**config.mk**
```make
export PLATFORM = ihp-sg13g2
export DESIGN_NAME = blip_conditioner
export DESIGN_NICKNAME = d
export VERILOG_FILES = /design/src/rtl/motor_pkg.sv /design/src/rtl/blip_conditioner_sync_filter.sv /design/src/rtl/blip_conditioner.sv
export SDC_FILE = /design/constraint.sdc
export NUM_CORES = 1
export LEC_CHECK = 0
export BUFFER_PORTS_ARGS = -buffer_cell sg13g2_buf_2
export CORE_AREA = 25 25 152 168
export DETAILED_ROUTE_END_ITERATION = 8
export DIE_AREA = 0 0 177 193
export GPL_TIMING_DRIVEN = 0
export PLACE_DENSITY_LB_ADDON = 0.2
export SLEW_MARGIN = 25
export SYNTH_ARGS = -nofsm -noshare
export SYNTH_HDL_FRONTEND = slang
export SYNTH_SLANG_ARGS = --single-unit
```
**constraint.sdc**
```tcl
create_clock -name clk50M -period 1.95 [get_ports clk50M]
set_clock_uncertainty 0.2 [all_clocks]
set_input_delay 0 -clock clk50M [delete_from_list [all_inputs] [get_ports clk50M]]
set_output_delay 0 -clock clk50M [all_outputs]
set_load 0.02 [all_outputs]
```
**src/rtl/motor_pkg.sv**
```systemverilog
// Types and constants shared by the motor speed path (blip conditioner and RPM calculator).
package motor_pkg;

    localparam int unsigned CLK_HZ   = 32'd50_000_000;
    localparam int unsigned PERIOD_W = 32'd32;

    typedef enum logic [0:0] {
        STALLED = 1'b0,
        RUN     = 1'b1
    } cond_state_t;

    // Saturating increment so a stopped motor never wraps back to a small period.
    function automatic logic [PERIOD_W-1:0] sat_inc(input logic [PERIOD_W-1:0] v);
        logic [PERIOD_W-1:0] r;
        if (&v) begin
            r = v;
        end else begin
            r = v + PERIOD_W'(1);
        end
        return r;
    endfunction

endpackage

```
**src/rtl/blip_conditioner_sync_filter.sv**
```systemverilog
// Two-flop synchroniser on the raw hall input followed by a consecutive-sample glitch filter.
module sync_filter #(
    parameter int unsigned FILTER_CYCLES = 64
) (
    input  logic clk50M,
    input  logic reset_n,
    input  logic din,
    output logic dout
);

    localparam logic [16:0] FILT_LIM = 17'(FILTER_CYCLES);

    logic        sync1_q, sync1_d;
    logic        hall_s_q, hall_s_d;
    logic [15:0] cnt_q, cnt_d;
    logic        dout_q, dout_d;
    logic [16:0] cnt_inc_s;

    // Next-state: count consecutive disagreeing samples, toggle output when the run is long enough.
    always_comb begin
        sync1_d   = din;
        hall_s_d  = sync1_q;
        cnt_inc_s = {1'b0, cnt_q} + 17'd1;
        cnt_d     = cnt_q;
        dout_d    = dout_q;
        if (hall_s_q == dout_q) begin
            cnt_d = 16'd0;
        end else if (cnt_inc_s == FILT_LIM) begin
            cnt_d  = 16'd0;
            dout_d = ~dout_q;
        end else begin
            cnt_d = cnt_inc_s[15:0];
        end
    end

    // State registers with synchronous active-low reset.
    always_ff @(posedge clk50M) begin
        if (!reset_n) begin
            sync1_q  <= 1'b0;
            hall_s_q <= 1'b0;
            cnt_q    <= 16'd0;
            dout_q   <= 1'b0;
        end else begin
            sync1_q  <= sync1_d;
            hall_s_q <= hall_s_d;
            cnt_q    <= cnt_d;
            dout_q   <= dout_d;
        end
    end

    assign dout = dout_q;

endmodule

```
**src/rtl/blip_conditioner.sv**
```systemverilog
// Hall input conditioner: filtered blips, rising-edge strobe, edge-to-edge period and stall flag.
module blip_conditioner
    import motor_pkg::*;
#(
    parameter int unsigned          FILTER_CYCLES = 64,
    parameter logic [PERIOD_W-1:0]  STALL_CYCLES  = 32'd25_000_000
) (
    input  logic                clk50M,
    input  logic                reset_n,
    input  logic                hall_raw,
    output logic                blips,
    output logic                edge_pulse,
    output logic [PERIOD_W-1:0] period,
    output logic                period_valid,
    output logic                stalled
);

    logic                blips_s;
    logic                rise_s;
    logic                blips_prev_q, blips_prev_d;
    logic                edge_pulse_q, edge_pulse_d;
    logic [PERIOD_W-1:0] cnt_q, cnt_d;
    logic [PERIOD_W-1:0] period_q, period_d;
    logic                period_valid_q, period_valid_d;
    logic                stalled_q, stalled_d;
    cond_state_t         state_q, state_d;

    sync_filter #(
        .FILTER_CYCLES(FILTER_CYCLES)
    ) u_sync_filter (
        .clk50M (clk50M),
        .reset_n(reset_n),
        .din    (hall_raw),
        .dout   (blips_s)
    );

    // Next-state: everything keyed off the rise so strobe, period and stall flag land together.
    always_comb begin
        rise_s         = blips_s & ~blips_prev_q;
        blips_prev_d   = blips_s;
        edge_pulse_d   = rise_s;
        period_d       = period_q;
        period_valid_d = 1'b0;
        state_d        = state_q;
        stalled_d      = stalled_q;
        if (rise_s) begin
            cnt_d = PERIOD_W'(1);
        end else begin
            cnt_d = sat_inc(cnt_q);
        end
        case (state_q)
            STALLED: begin
                if (rise_s) begin
                    state_d   = RUN;
                    stalled_d = 1'b0;
                end else begin
                    stalled_d = 1'b1;
                end
            end
            RUN: begin
                // An edge arriving on the timeout cycle still counts as a valid period.
                if (rise_s) begin
                    period_d       = cnt_q;
                    period_valid_d = 1'b1;
                    stalled_d      = 1'b0;
                end else if (cnt_q == STALL_CYCLES) begin
                    state_d   = STALLED;
                    stalled_d = 1'b1;
                end else begin
                    stalled_d = 1'b0;
                end
            end
            default: begin
                state_d   = STALLED;
                stalled_d = 1'b1;
            end
        endcase
    end

    // Registers for edge detection, period counter and FSM with synchronous active-low reset.
    always_ff @(posedge clk50M) begin
        if (!reset_n) begin
            blips_prev_q   <= 1'b0;
            edge_pulse_q   <= 1'b0;
            cnt_q          <= '0;
            period_q       <= '0;
            period_valid_q <= 1'b0;
            state_q        <= STALLED;
            stalled_q      <= 1'b1;
        end else begin
            blips_prev_q   <= blips_prev_d;
            edge_pulse_q   <= edge_pulse_d;
            cnt_q          <= cnt_d;
            period_q       <= period_d;
            period_valid_q <= period_valid_d;
            state_q        <= state_d;
            stalled_q      <= stalled_d;
        end
    end

    assign blips        = blips_s;
    assign edge_pulse   = edge_pulse_q;
    assign period       = period_q;
    assign period_valid = period_valid_q;
    assign stalled      = stalled_q;

endmodule
```
# [After elaboration in Yosys (flattened, before gate mapping)]
# Index checks and enable logic that the tools add are counted.
[classes] muxes=10 addsub=2 bitwise_logic=6 eq_ne=4 reduce_logical=6
[op_table] cell="$add A32 B1 Y32 const B" count=1
[op_table] cell="$eq A32 B25 Y1 const B" count=1
[op_table] cell="$reduce_and A32 Y1" count=1
[op_table] cell="$add A16 B1 Y17 const B" count=1
[op_table] cell="$eq A17 B7 Y1 const B" count=1
[op_table] cell="$mux W1" count=8
[op_table] cell="$reduce_and A2 Y1" count=3
[op_table] cell="$not A1 Y1" count=5
[op_table] cell="$pmux W1 S2" count=2
[op_table] cell="$reduce_or A3 Y1" count=1
[op_table] cell="$ne A2 B2 Y1 const B" count=1
[op_table] cell="$reduce_or A2 Y1" count=1
[op_table] cell="$and A1 B1 Y1" count=1
[op_table] cell="$eq A1 B1 Y1" count=1
[totals] reg_bits=88 in_bits=3 word_cells=40

# [Depth between registers and ports, before layout]
# Gate-level depths: netlist (run 1).
[depth] ltp_word=4 depth_mapped=9 depth_no_buf=5

# [Modules after synthesis]
# From an unflattened synthesis (run 1), not the netlist that was laid out.
[unflattened] cells_unflattened=417 area_unflattened_um2=7805.5
[by_module_without_submodules] mod="blip_conditioner" cells_per_inst=325 area_each_um2=6134.5 instances=1
[by_module_without_submodules] mod="sync_filter" cells_per_inst=92 area_each_um2=1671.1 instances=1

# [Least setup slack after synthesis (run 1)]
# Ideal clock, no wire load.
[synth_path] path_type="register to register" from="register cnt_q[2]" to="register cnt_q[9]" t_required_ps=1624 stages_incl_launch_ff=10 arrival_time_ps=1170 slack_ps=454 path_buffers=4 cell_sequence="dfrbpq_1 -> buf_8 -> nand4_1 -> buf_4 -> or3_1 -> buf_4 -> nor4_2 -> buf_8 -> or3_2 -> a21oi_1"
[synth_between] elab_chain_len=1
[synth_rtl] item="from (decl)" line="blip_conditioner.sv:22" text="logic [PERIOD_W-1:0] cnt_q, cnt_d;"
[synth_rtl] item="from (signal assigned)" line="blip_conditioner.sv:93" text="cnt_q <= cnt_d;"
[synth_rtl] item="$add A32 B1 Y32 or $reduce_and A32 Y1 (tied branches)" line="motor_pkg.sv:18, motor_pkg.sv:15"
# Several ways; a longest one is shown, not always the timed one.
# A chain may end at the register's enable or synchronous reset.

# [Worst setup path in the final report (run 1)]
[layout_path] from="register cnt_q[0]" to="register cnt_q[26]"
# Same word-level chain as after synthesis.

==> metrics, run 1 <==
status=complete, but fails checks; failing checks=fanout limit; routed length on Metal2=7830 µm; sequential fraction of the synthesis area=52.8%; most frequent cells after synthesis=dfrbpq_1 (88), and2_1 (45), nor2_1 (45); first-pass GRT wire length=23100 µm; mapped cell area=0.00817 mm²; worst skew pair latency=0.30 ns; max-fanout violation count=1; Worst Hold Slack=0.0329 ns; crit path DAT=1.77 ns; largest net degree at the start of global routing=17; crit path capture=cnt_q[26]; Slew @ Worst Pin=0.358 ns; CTS tree=built; R2R Path Start=cnt_q[0]; Finished Cell Area=0.0101 mm²; core area=0.0177 mm²; Area contributors post-synth=dfrbpq_1 (53%), mux2_1 (7.1%), and2_1 (5.0%); RR Endpoint=cnt_q[26]; initial antenna violation count=0; initial DRC count=173; Critical Path Fanout Max=8; CTS clk-pin slew, worst paths=0.03 ns; Post-DP Area=0.00925 mm²; Hold Violations, Final=0; Max Cap Viol=0; worst rel slew slack=85.7%; nets=621; Syn Inst Count=453; RSZ-0062 raised after global routing=false; P_leak=523 nW; most used routing layer=Metal2; GPL Wtd Cong=0.479; post-route insts no fill=624; final setup fails=0; vias=3446; Worst VDD drop=9.37 mV; Cells after DPL=593; worst hold path type=input pin to flip-flop; cells on worst reg2reg path=7; GRT Util Overall=6.02%; Yosys reg bits=88; WL/cell=23.3 µm; post-synth top area share=52.8%; n_taps=0; post-DP HPWL=11100 µm; global-route Metal3 utilization=8.76%; Util after Layout=57.3%; vias in the first global route=3463; cell accounting for the most synthesized area=dfrbpq_1; Syn. warnings=1; syn_area_per_cell=18.0 µm²; Slew Viols, Final=0; Final min period=1.80 ns; Root Buffer=buf_8; Antenna Diode Count=0; WS Path Type=flip-flop to flip-flop; Die X=177 µm; Max Root-Sink Buffers=2; Metal4 WL=711 µm; die area=0.0342 mm²; most common cell in the netlist=dfrbpq_1; Critical Path Start Type=flip-flop; initial core utilization=46.3%; CP Capture Type=flip-flop; critical path required time=1.93 ns; final worst-path cycle share=92.3%; Pwr per Cell Area=429 mW/mm²; Metal2 Use GR=16.0%; layout cell share with drive strength beyond 1=13.8%; ys flop type=dfrbpq_1; htree depth=4; routed wl Metal3=5990 µm; Synth cell types=34; DRC violations left=0; area grow syn2layout=23.8%; Achievable Freq=0.556 GHz; routing usage on Metal4=0.185%; # IOs=39; WL final=14500 µm; total congestion overflow=0; Antenna Nets Post-Route=0; clk sinks=88; reg2reg setup slack=0.15 ns; TritonCTS buffer count=17; total iterations of the first detailed-routing run=4; Die Y=193 µm; via/cell ratio=5.52; I/O Buffers=37; site row count=37; crit path from=cnt_q[0]
-- cell usage in the layout (no fill, tap or decap), types with 2 or more instances in the layout --
master and count:
nor2b_1 12, o21ai_1 16, dfrbpq_1 88, tiehi 88, nor4_1 9, or3_2 5, nand3b_1 2, a21oi_1 26
nand2_1 20, buf_1 39, mux2_1 32, nand3_1 16, and4_1 5, buf_4 4, inv_1 19, nor3_1 16
and3_1 4, nand4_1 18, or3_1 5, nor3_2 2, xor2_1 6, buf_2 44, and2_1 45, a21o_1 2
or4_1 3, nor2_1 45, buf_8 8, nor4_2 3, buf_16 16, or2_1 3, nand2b_1 5, nand2_2 2
dlygate4sd3_1 2, xnor2_1 12
-- power breakdown --
part	switching, mW	total [mW]	internal, mW
clock	0.570	1.81	1.24
combinational	0.0542	0.0807	0.0264
sequential	0.00219	2.45	2.45
total	0.626	4.34	3.71
-- kinds of logic after synthesis --
| family | Yosys count | synth area share, % |
|---|---|---|
| xor+xnor | 18 | 3.20 |
| mux | 33 | 7.35 |
| flops | 88 | 52.8 |
| buf+inv | 48 | 5.84 |
| compound gates | 44 | 4.98 |
| simple gates | 221 | 25.8 |
| other cells | 1 | 0.0888 |
-- through the flow --
stage / total power, mW / setup WS, ns / setup TNS, ns
finish: 4.34 / 0.150 / 0
global placement: 2.54 / 0.280 / 0
CTS: 4.38 / 0.0332 / 0
floorplan: 2.53 / 0.454 / 0
global route: 4.45 / 0.0228 / 0
detailed placement: 2.55 / -0.105 / -0.555
-- worst max-delay path, stage by stage (launching register included) --
cell      delay, ns
dfrbpq_1       0.18
buf_4          0.09
buf_1          0.17
nand2_2        0.16
or2_1          0.16
nor4_2         0.34
nor2b_1        0.20
mux2_1         0.18
-- final cells by class --
cell class	count	area [µm²]
timing repair buffer	59	521
clock inverter	8	43.5
clock buffer	17	749
inverter	11	59.9
buffer	37	417
tie	88	639
sequential	88	4310
fill	972	7540
multi-input combinational	316	3370
-- worst min path at each step --
stage / start / endpoint / slack [ns] / cells after the start
6_report: hall_raw / u_sync_filter.hall_s_d / 0.03 / 3
5_1_grt: hall_raw / u_sync_filter.hall_s_d / 0.03 / 3
4_1_cts: hall_raw / u_sync_filter.hall_s_d / 0.02 / 3
3_5_place_dp: hall_raw / u_sync_filter.hall_s_d / -0.04 / 2
3_3_place_gp: hall_raw / u_sync_filter.hall_s_d / -0.04 / 2
2_1_floorplan: hall_raw / u_sync_filter.hall_s_d / -0.11 / 1
-- registers in the layout, indices dropped and copies added, names as in the netlist --
signal                  flops
u_sync_filter.hall_s_q      1
edge_pulse                  1
u_sync_filter.dout          1
state_q                     1
period_valid                1
u_sync_filter.hall_s_d      1
blips_prev_q                1
period                     32
u_sync_filter.cnt_q        16
stalled                     1
cnt_q                      32
-- layer usage --
| metal | up-vias | part of all wire, % |
|---|---|---|
| Metal1 | 1875 | - |
| Metal2 | 1478 | 54 |
| Metal4 | 0 | 4.9 |
| Metal5 | - | 0 |
| Metal3 | 93 | 41 |
-- what timing repair did --
item                                    CTS  global route
hold endpoints to repair                 18             0
hold buffers                              2             0
pin swaps                                 1             1
resized for setup                         1             2
setup buffers                             2             2
endpoints found under the setup margin   12            12
No activity file was read; power rests on OpenSTA's default activity.
==> run 2: changes to the inputs <==
--- a/config.mk
+++ b/config.mk
@@ -6,9 +6,9 @@
 export NUM_CORES = 1
 export LEC_CHECK = 0
 export BUFFER_PORTS_ARGS = -buffer_cell sg13g2_buf_2
-export CORE_AREA = 25 25 152 168
+export CORE_AREA = 25 25 143 157
 export DETAILED_ROUTE_END_ITERATION = 8
-export DIE_AREA = 0 0 177 193
+export DIE_AREA = 0 0 168 182
 export GPL_TIMING_DRIVEN = 0
 export PLACE_DENSITY_LB_ADDON = 0.2
 export SLEW_MARGIN = 25
==> run 2 against run 1 <==
Compared with the run above: the run still ends with fanout limit unresolved; critical path depth grew 3; flip-flop and latch count did not move; cell area is 3.3% lower; register-to-register slack worse by 0.05 ns; die area shrank 10%; non-clock buffer count rose by 1; power shrank 17%; sequential power about the same; via count fell by 0.61%; clock-buffer cell count stayed put; setup slack got worse by 0.046 ns; highest routed layer unchanged.
==> metrics, run 2 (synthesis gave the netlist of run 1 again) <==
vias in the first global route=3494; Slew @ Worst Pin=0.338 ns; # IOs=39; Worst VDD drop=4.46 mV; Die Y=182 µm; Root Buffer=buf_4; vias=3425; final setup fails=0; Power, Total=3.62 mW; commonest cells after routing, fill and taps aside=dfrbpq_1 (88), tiehi (88), buf_2 (45), and2_1 (45), nor2_1 (45); GPL Wtd Cong=0.477; total congestion overflow=0; DRC violations left=0; CP Capture Type=flip-flop; worst rel slew slack=86.5%; Slew Viols, Final=0; pre-CTS setup slack=-0.0664 ns; site row count=34; die area=0.0306 mm²; Achievable Freq=0.542 GHz; largest net degree at the start of global routing=17; Pwr per Cell Area=370 mW/mm²; GRT Util Overall=6.43%; worst hold path type=flip-flop to flip-flop; Hold Violations, Final=0; Antenna Nets Post-Route=0; final worst-path cycle share=94.6%; WS Path Type=flip-flop to flip-flop; area of the multi-input gates=0.00337 mm²; failing checks=fanout limit; initial core utilization=54.3%; Cells after DPL=593; n_taps=0; Final min period=1.85 ns; CTS clk-pin slew, worst paths=0.03 ns; clk sinks=88; max-fanout violation count=1; htree depth=4; via/cell ratio=5.48; Critical Path Fanout Max=8; nets=622; P_leak=382 nW; I/O Buffers=37; total iterations of the first detailed-routing run=4; post-DP HPWL=10800 µm; Antenna Diode Count=0; critical path required time=1.96 ns; CTS tree=built; status=complete, but fails checks; area grow syn2layout=19.8%; Max Cap Viol=0; initial antenna violation count=0; core area=0.0151 mm²; Fill cells=739; Die X=168 µm; post-route insts no fill=625; Critical Path Start Type=flip-flop; WL/cell=22.1 µm; WL final=13800 µm; TritonCTS buffer count=17; PnR worst setup slack=0.105 ns; Max Root-Sink Buffers=2; worst skew pair latency=0.34 ns; first-pass GRT wire length=22700 µm; RSZ-0062 raised after global routing=false; register area=0.00431 mm²; crit path DAT=1.86 ns; layout cell share with drive strength beyond 1=13.9%; initial DRC count=242
-- run 2: routing by layer --
metal   track usage [%]  wire length (µm)  part of all wire, %  vias to the layer above
Metal5                0                 0                    0                        -
Metal1                -                 -                    -                     1871
Metal4           0.0437               465                  3.4                        0
Metal3             9.45              5720                   41                       85
Metal2             17.1              7620                   55                     1469
-- run 2: worst paths after layout --
| kind | slack [ns] | endpoint | startpoint | cells past startpoint |
|---|---|---|---|---|
| max | 0.10 | cnt_q[9] | cnt_q[0] | 10 |
| max reg2reg | 0.10 | cnt_q[9] | cnt_q[0] | 10 |
| min reg2reg | 0.07 | u_sync_filter.hall_s_q | u_sync_filter.hall_s_d | 1 |
| min | 0.07 | u_sync_filter.hall_s_q | u_sync_filter.hall_s_d | 1 |
-- run 2: timing repair --
action / 4_1_cts / 5_1_grt
hold endpoints to repair: 36 / 0
resized for setup: 1 / 4
endpoints found under the setup margin: 13 / 14
hold buffers: 4 / 0
cloned: 0 / 0
setup buffers: 1 / 2
pin swaps: 1 / 2
-- run 2: critical path, cell delays in order (launching register included) --
cell      delay (ns)
dfrbpq_1        0.18
buf_4           0.09
buf_1           0.18
nand2_2         0.15
or3_1           0.18
buf_4           0.09
nor4_2          0.23
buf_8           0.14
buf_2           0.12
or3_2           0.12
a21oi_1         0.05
-- run 2: report_power, final --
part | internal [mW] | switching [mW]
clock | 0.631 | 0.461
combinational | 0.0286 | 0.0542
sequential | 2.44 | 0.00217
total | 3.10 | 0.517
-- run 2: cell type report --
type	instances	area share, %
timing repair buffer	60	5.58
clock inverter	8	0.445
multi-input combinational	316	34.5
clock buffer	17	4.01
inverter	11	0.612
sequential	88	44.1
tie	88	6.53
buffer	37	4.28
-- run 2: metrics by stage --
stage	TNS, ns	util, %	instance area, µm²	hold WS (ns)
3_5_place_dp	-0.404	61.5	9250	-0.0395
3_3_place_gp	0	60.7	9140	-0.0423
6_report	0	65.0	9780	0.0685
5_1_grt	0	65.0	9780	0.0863
4_1_cts	0	64.9	9760	0.0710
2_1_floorplan	0	-	8800	-0.109
==> run 3: changes to the inputs <==
--- a/config.mk
+++ b/config.mk
@@ -5,12 +5,13 @@
 export SDC_FILE = /design/constraint.sdc
 export NUM_CORES = 1
 export LEC_CHECK = 0
+export ABC_AREA = 1
 export BUFFER_PORTS_ARGS = -buffer_cell sg13g2_buf_2
-export CORE_AREA = 25 25 143 157
+export CORE_AREA = 25 25 138 152
 export DETAILED_ROUTE_END_ITERATION = 8
-export DIE_AREA = 0 0 168 182
+export DIE_AREA = 0 0 163 177
 export GPL_TIMING_DRIVEN = 0
-export PLACE_DENSITY_LB_ADDON = 0.2
+export PLACE_DENSITY = 0.87
 export SLEW_MARGIN = 25
 export SYNTH_ARGS = -nofsm -noshare
 export SYNTH_HDL_FRONTEND = slang
==> run 3 against run 2 <==
Compared with the run above: the run ends with fanout limit, setup timing unresolved; cell count is 21% higher; cell area rose by 8.7%; power grew 1.6%; critical path type unchanged.
==> metrics, run 3 <==
P_leak=292 nW; CP most frequent cell=nand2_2; commonest non-fill, non-tap cell in the layout=buf_1; NetSw=0.548 mW; Achievable Freq=0.441 GHz; initial core utilization=53.9%; Synth cell types=27; initial DRC count=471; most common cell in the netlist=dfrbpq_1; Util after Layout=75.9%; n_taps=0; Hold Violations, Final=0; crit path DAT=2.27 ns; WL final=19400 µm; Hold Path Sink=u_sync_filter.hall_s_d; initial antenna violation count=0; CP Buf/Inv Count=4; Worst VDD drop=7.72 mV; die area=0.0289 mm²; clk sinks=88; Pwr per Cell Area=346 mW/mm²; critical path required time=1.95 ns; clock power share=31.4%; core area=0.0140 mm²; Post-DP Area=0.00864 mm²; WS Path Type=flip-flop to flip-flop; vias in the first global route=4138; Final min period=2.27 ns; Die X=163 µm; Syn. warnings=1; Antenna Diode Count=0; R2R Path Start=cnt_q[0]; cell accounting for the most synthesized area=dfrbpq_1; GPL Wtd Cong=0.501; Die Y=177 µm; area grow syn2layout=40.9%; total iterations of the first detailed-routing run=5; largest net degree at the start of global routing=17; Slew @ Worst Pin=0.272 ns; CP Capture Type=flip-flop; hold path depth=4; final worst-path cycle share=116%; max-fanout violation count=1; htree depth=4; ys flop type=dfrbpq_1; Area contributors post-synth=dfrbpq_1 (57%), a21oi_1 (5.0%), nand2_1 (4.8%); slowest CP cell=dfrbpq_2; Max Cap Viol=0; Pint=3.13 mW; Root Buffer=buf_4; CP delay by family, top=simple AND/OR/NAND/NOR gates; worst hold path type=input pin to flip-flop; Slew Viols, Final=0; nets=750; max incr delay on CP=0.19 ns; Critical Path Start Type=flip-flop; I/O Buffers=38; RR Endpoint=cnt_q[14]; first-pass GRT wire length=28400 µm; Comb pwr share=2.1%; reg2reg setup slack=-0.32 ns; Seq pwr share=66.5%; Sw Share=14.9%; WL/cell=25.6 µm; PnR worst setup slack=-0.315 ns; sequential fraction of the synthesis area=57.1%; failing checks=fanout limit, setup timing; total congestion overflow=0; site row count=33; mapped cell area=0.00755 mm²; post-synth top area share=57.1%; pre-CTS setup slack=-0.585 ns; GRT Util Overall=8.79%; worst skew pair latency=0.34 ns; commonest cells after routing, fill and taps aside=buf_1 (150), tiehi (88), dfrbpq_1 (80), inv_1 (69), buf_2 (48); post-route insts no fill=759; Critical Path Fanout Max=8; Antenna Nets Post-Route=0; Power, Total=3.68 mW; vias=4435; CTS clk-pin slew, worst paths=0.04 ns; final setup fails=48; cells on worst reg2reg path=17; Yosys reg bits=88; worst rel slew slack=89.2%; Finished Cell Area=0.0106 mm²; RSZ-0062 raised after global routing=true; CTS tree=built; Syn Inst Count=451; Max Root-Sink Buffers=2; TritonCTS buffer count=17; post-DP HPWL=10500 µm; via/cell ratio=5.84; layout cell share with drive strength beyond 1=21.7%; Cells after DPL=592; status=complete, but fails checks; DRC violations left=0; Worst Hold Slack=0.0191 ns; syn_area_per_cell=16.7 µm²; startpoint of the worst hold path=hall_raw; most frequent cells after synthesis=dfrbpq_1 (88), inv_1 (63), nand2_1 (50); Setup TNS Final=-10.18 ns; CP cell instances=nand3_1 -> buf_2 -> nor3_2 -> nand2_2 -> nor2_2 -> nand2_2 -> nor3_2 -> nand2_2 -> nor2_2 -> nand2_2 -> nor2_2 -> inv_2 -> nor4_2 -> nand2_2 -> buf_8 -> buf_16 -> a21oi_2; # IOs=39
==> run 3: cell count changes in the layout (fill, tap and decap cells not counted), moves of 24 or more <==
cell / before / now
buf_1: 37 / 150
inv_1: 19 / 69
and2_1: 45 / 1
mux2_1: 32 / 0
nor2_1: 45 / 20
a21oi_2: 0 / 24
==> run 3: worst max path at each step <==
stage | depth (start not counted) | startpoint | to | slack [ns]
after floorplan | 15 | cnt_q[0] | cnt_q[10] | -0.04
after global placement | 15 | cnt_q[0] | cnt_q[21] | -0.31
after detailed placement | 16 | cnt_q[0] | cnt_q[21] | -0.58
after CTS | 17 | cnt_q[1] | cnt_q[12] | -0.05
after global routing | 17 | cnt_q[0] | cnt_q[14] | -0.43
final | 17 | cnt_q[0] | cnt_q[14] | -0.32
==> run 3: power by group through the flow <==
stage | Sequential, mW | Combinational [mW] | Clock (mW)
after floorplan | 2.47 | 0.0375 | 0
after global routing | 2.45 | 0.0848 | 1.25
after global placement | 2.47 | 0.0464 | 0
final | 2.45 | 0.0778 | 1.15
after detailed placement | 2.47 | 0.0516 | 0
after CTS | 2.45 | 0.0606 | 1.16
==> run 3: repair_timing <==
item | in CTS | in global routing
gates resized for setup | 36 | 49
setup endpoints to repair | 47 | 48
endpoints found under the hold margin | 33 | 0
setup buffers | 140 | 26
hold buffers | 2 | 0
pin swaps | 30 | 38
cloned | 0 | 0
==> run 3: cell families (layout without fill, tap and decap cells) <==
| logic type | Yosys count | count (layout) | synth area share, % |
|---|---|---|---|
| xor+xnor | 23 | 23 | 4.42 |
| other cells | 1 | 88 | 0.0962 |
| flops | 88 | 88 | 57.1 |
| buf+inv | 79 | 300 | 6.54 |
| compound gates | 100 | 100 | 13.5 |
| simple gates | 160 | 160 | 18.3 |
==> run 3: layer usage <==
layer   routed length [µm]  GRT usage [%]  up-vias
Metal5                   0              0        -
Metal4                2380           1.31        0
Metal3                6490           10.7      320
Metal2               10600           25.0     2032
Metal1                   -              -     2083
==> run 3: cell type report <==
type                    instances  area, µm²
clock buffers                  23        435
flip-flops and latches         88       4330
repair buffers                190       1700
plain buffers                  15        158
clock inverters                 8       43.5
fillers                       520       3370
multi-input cells             283       2980
inverters                      64        354
tie cells                      88        639
==> run 3: worst register-to-register path: cells and delay by family, from the launching register on <==
kind	cells	stage delay, ns
AND/OR/NAND/NOR	12	1.28
flip-flops	1	0.19
AO/OA/AOI/OAI	1	0.09
buffers and inverters	4	0.37
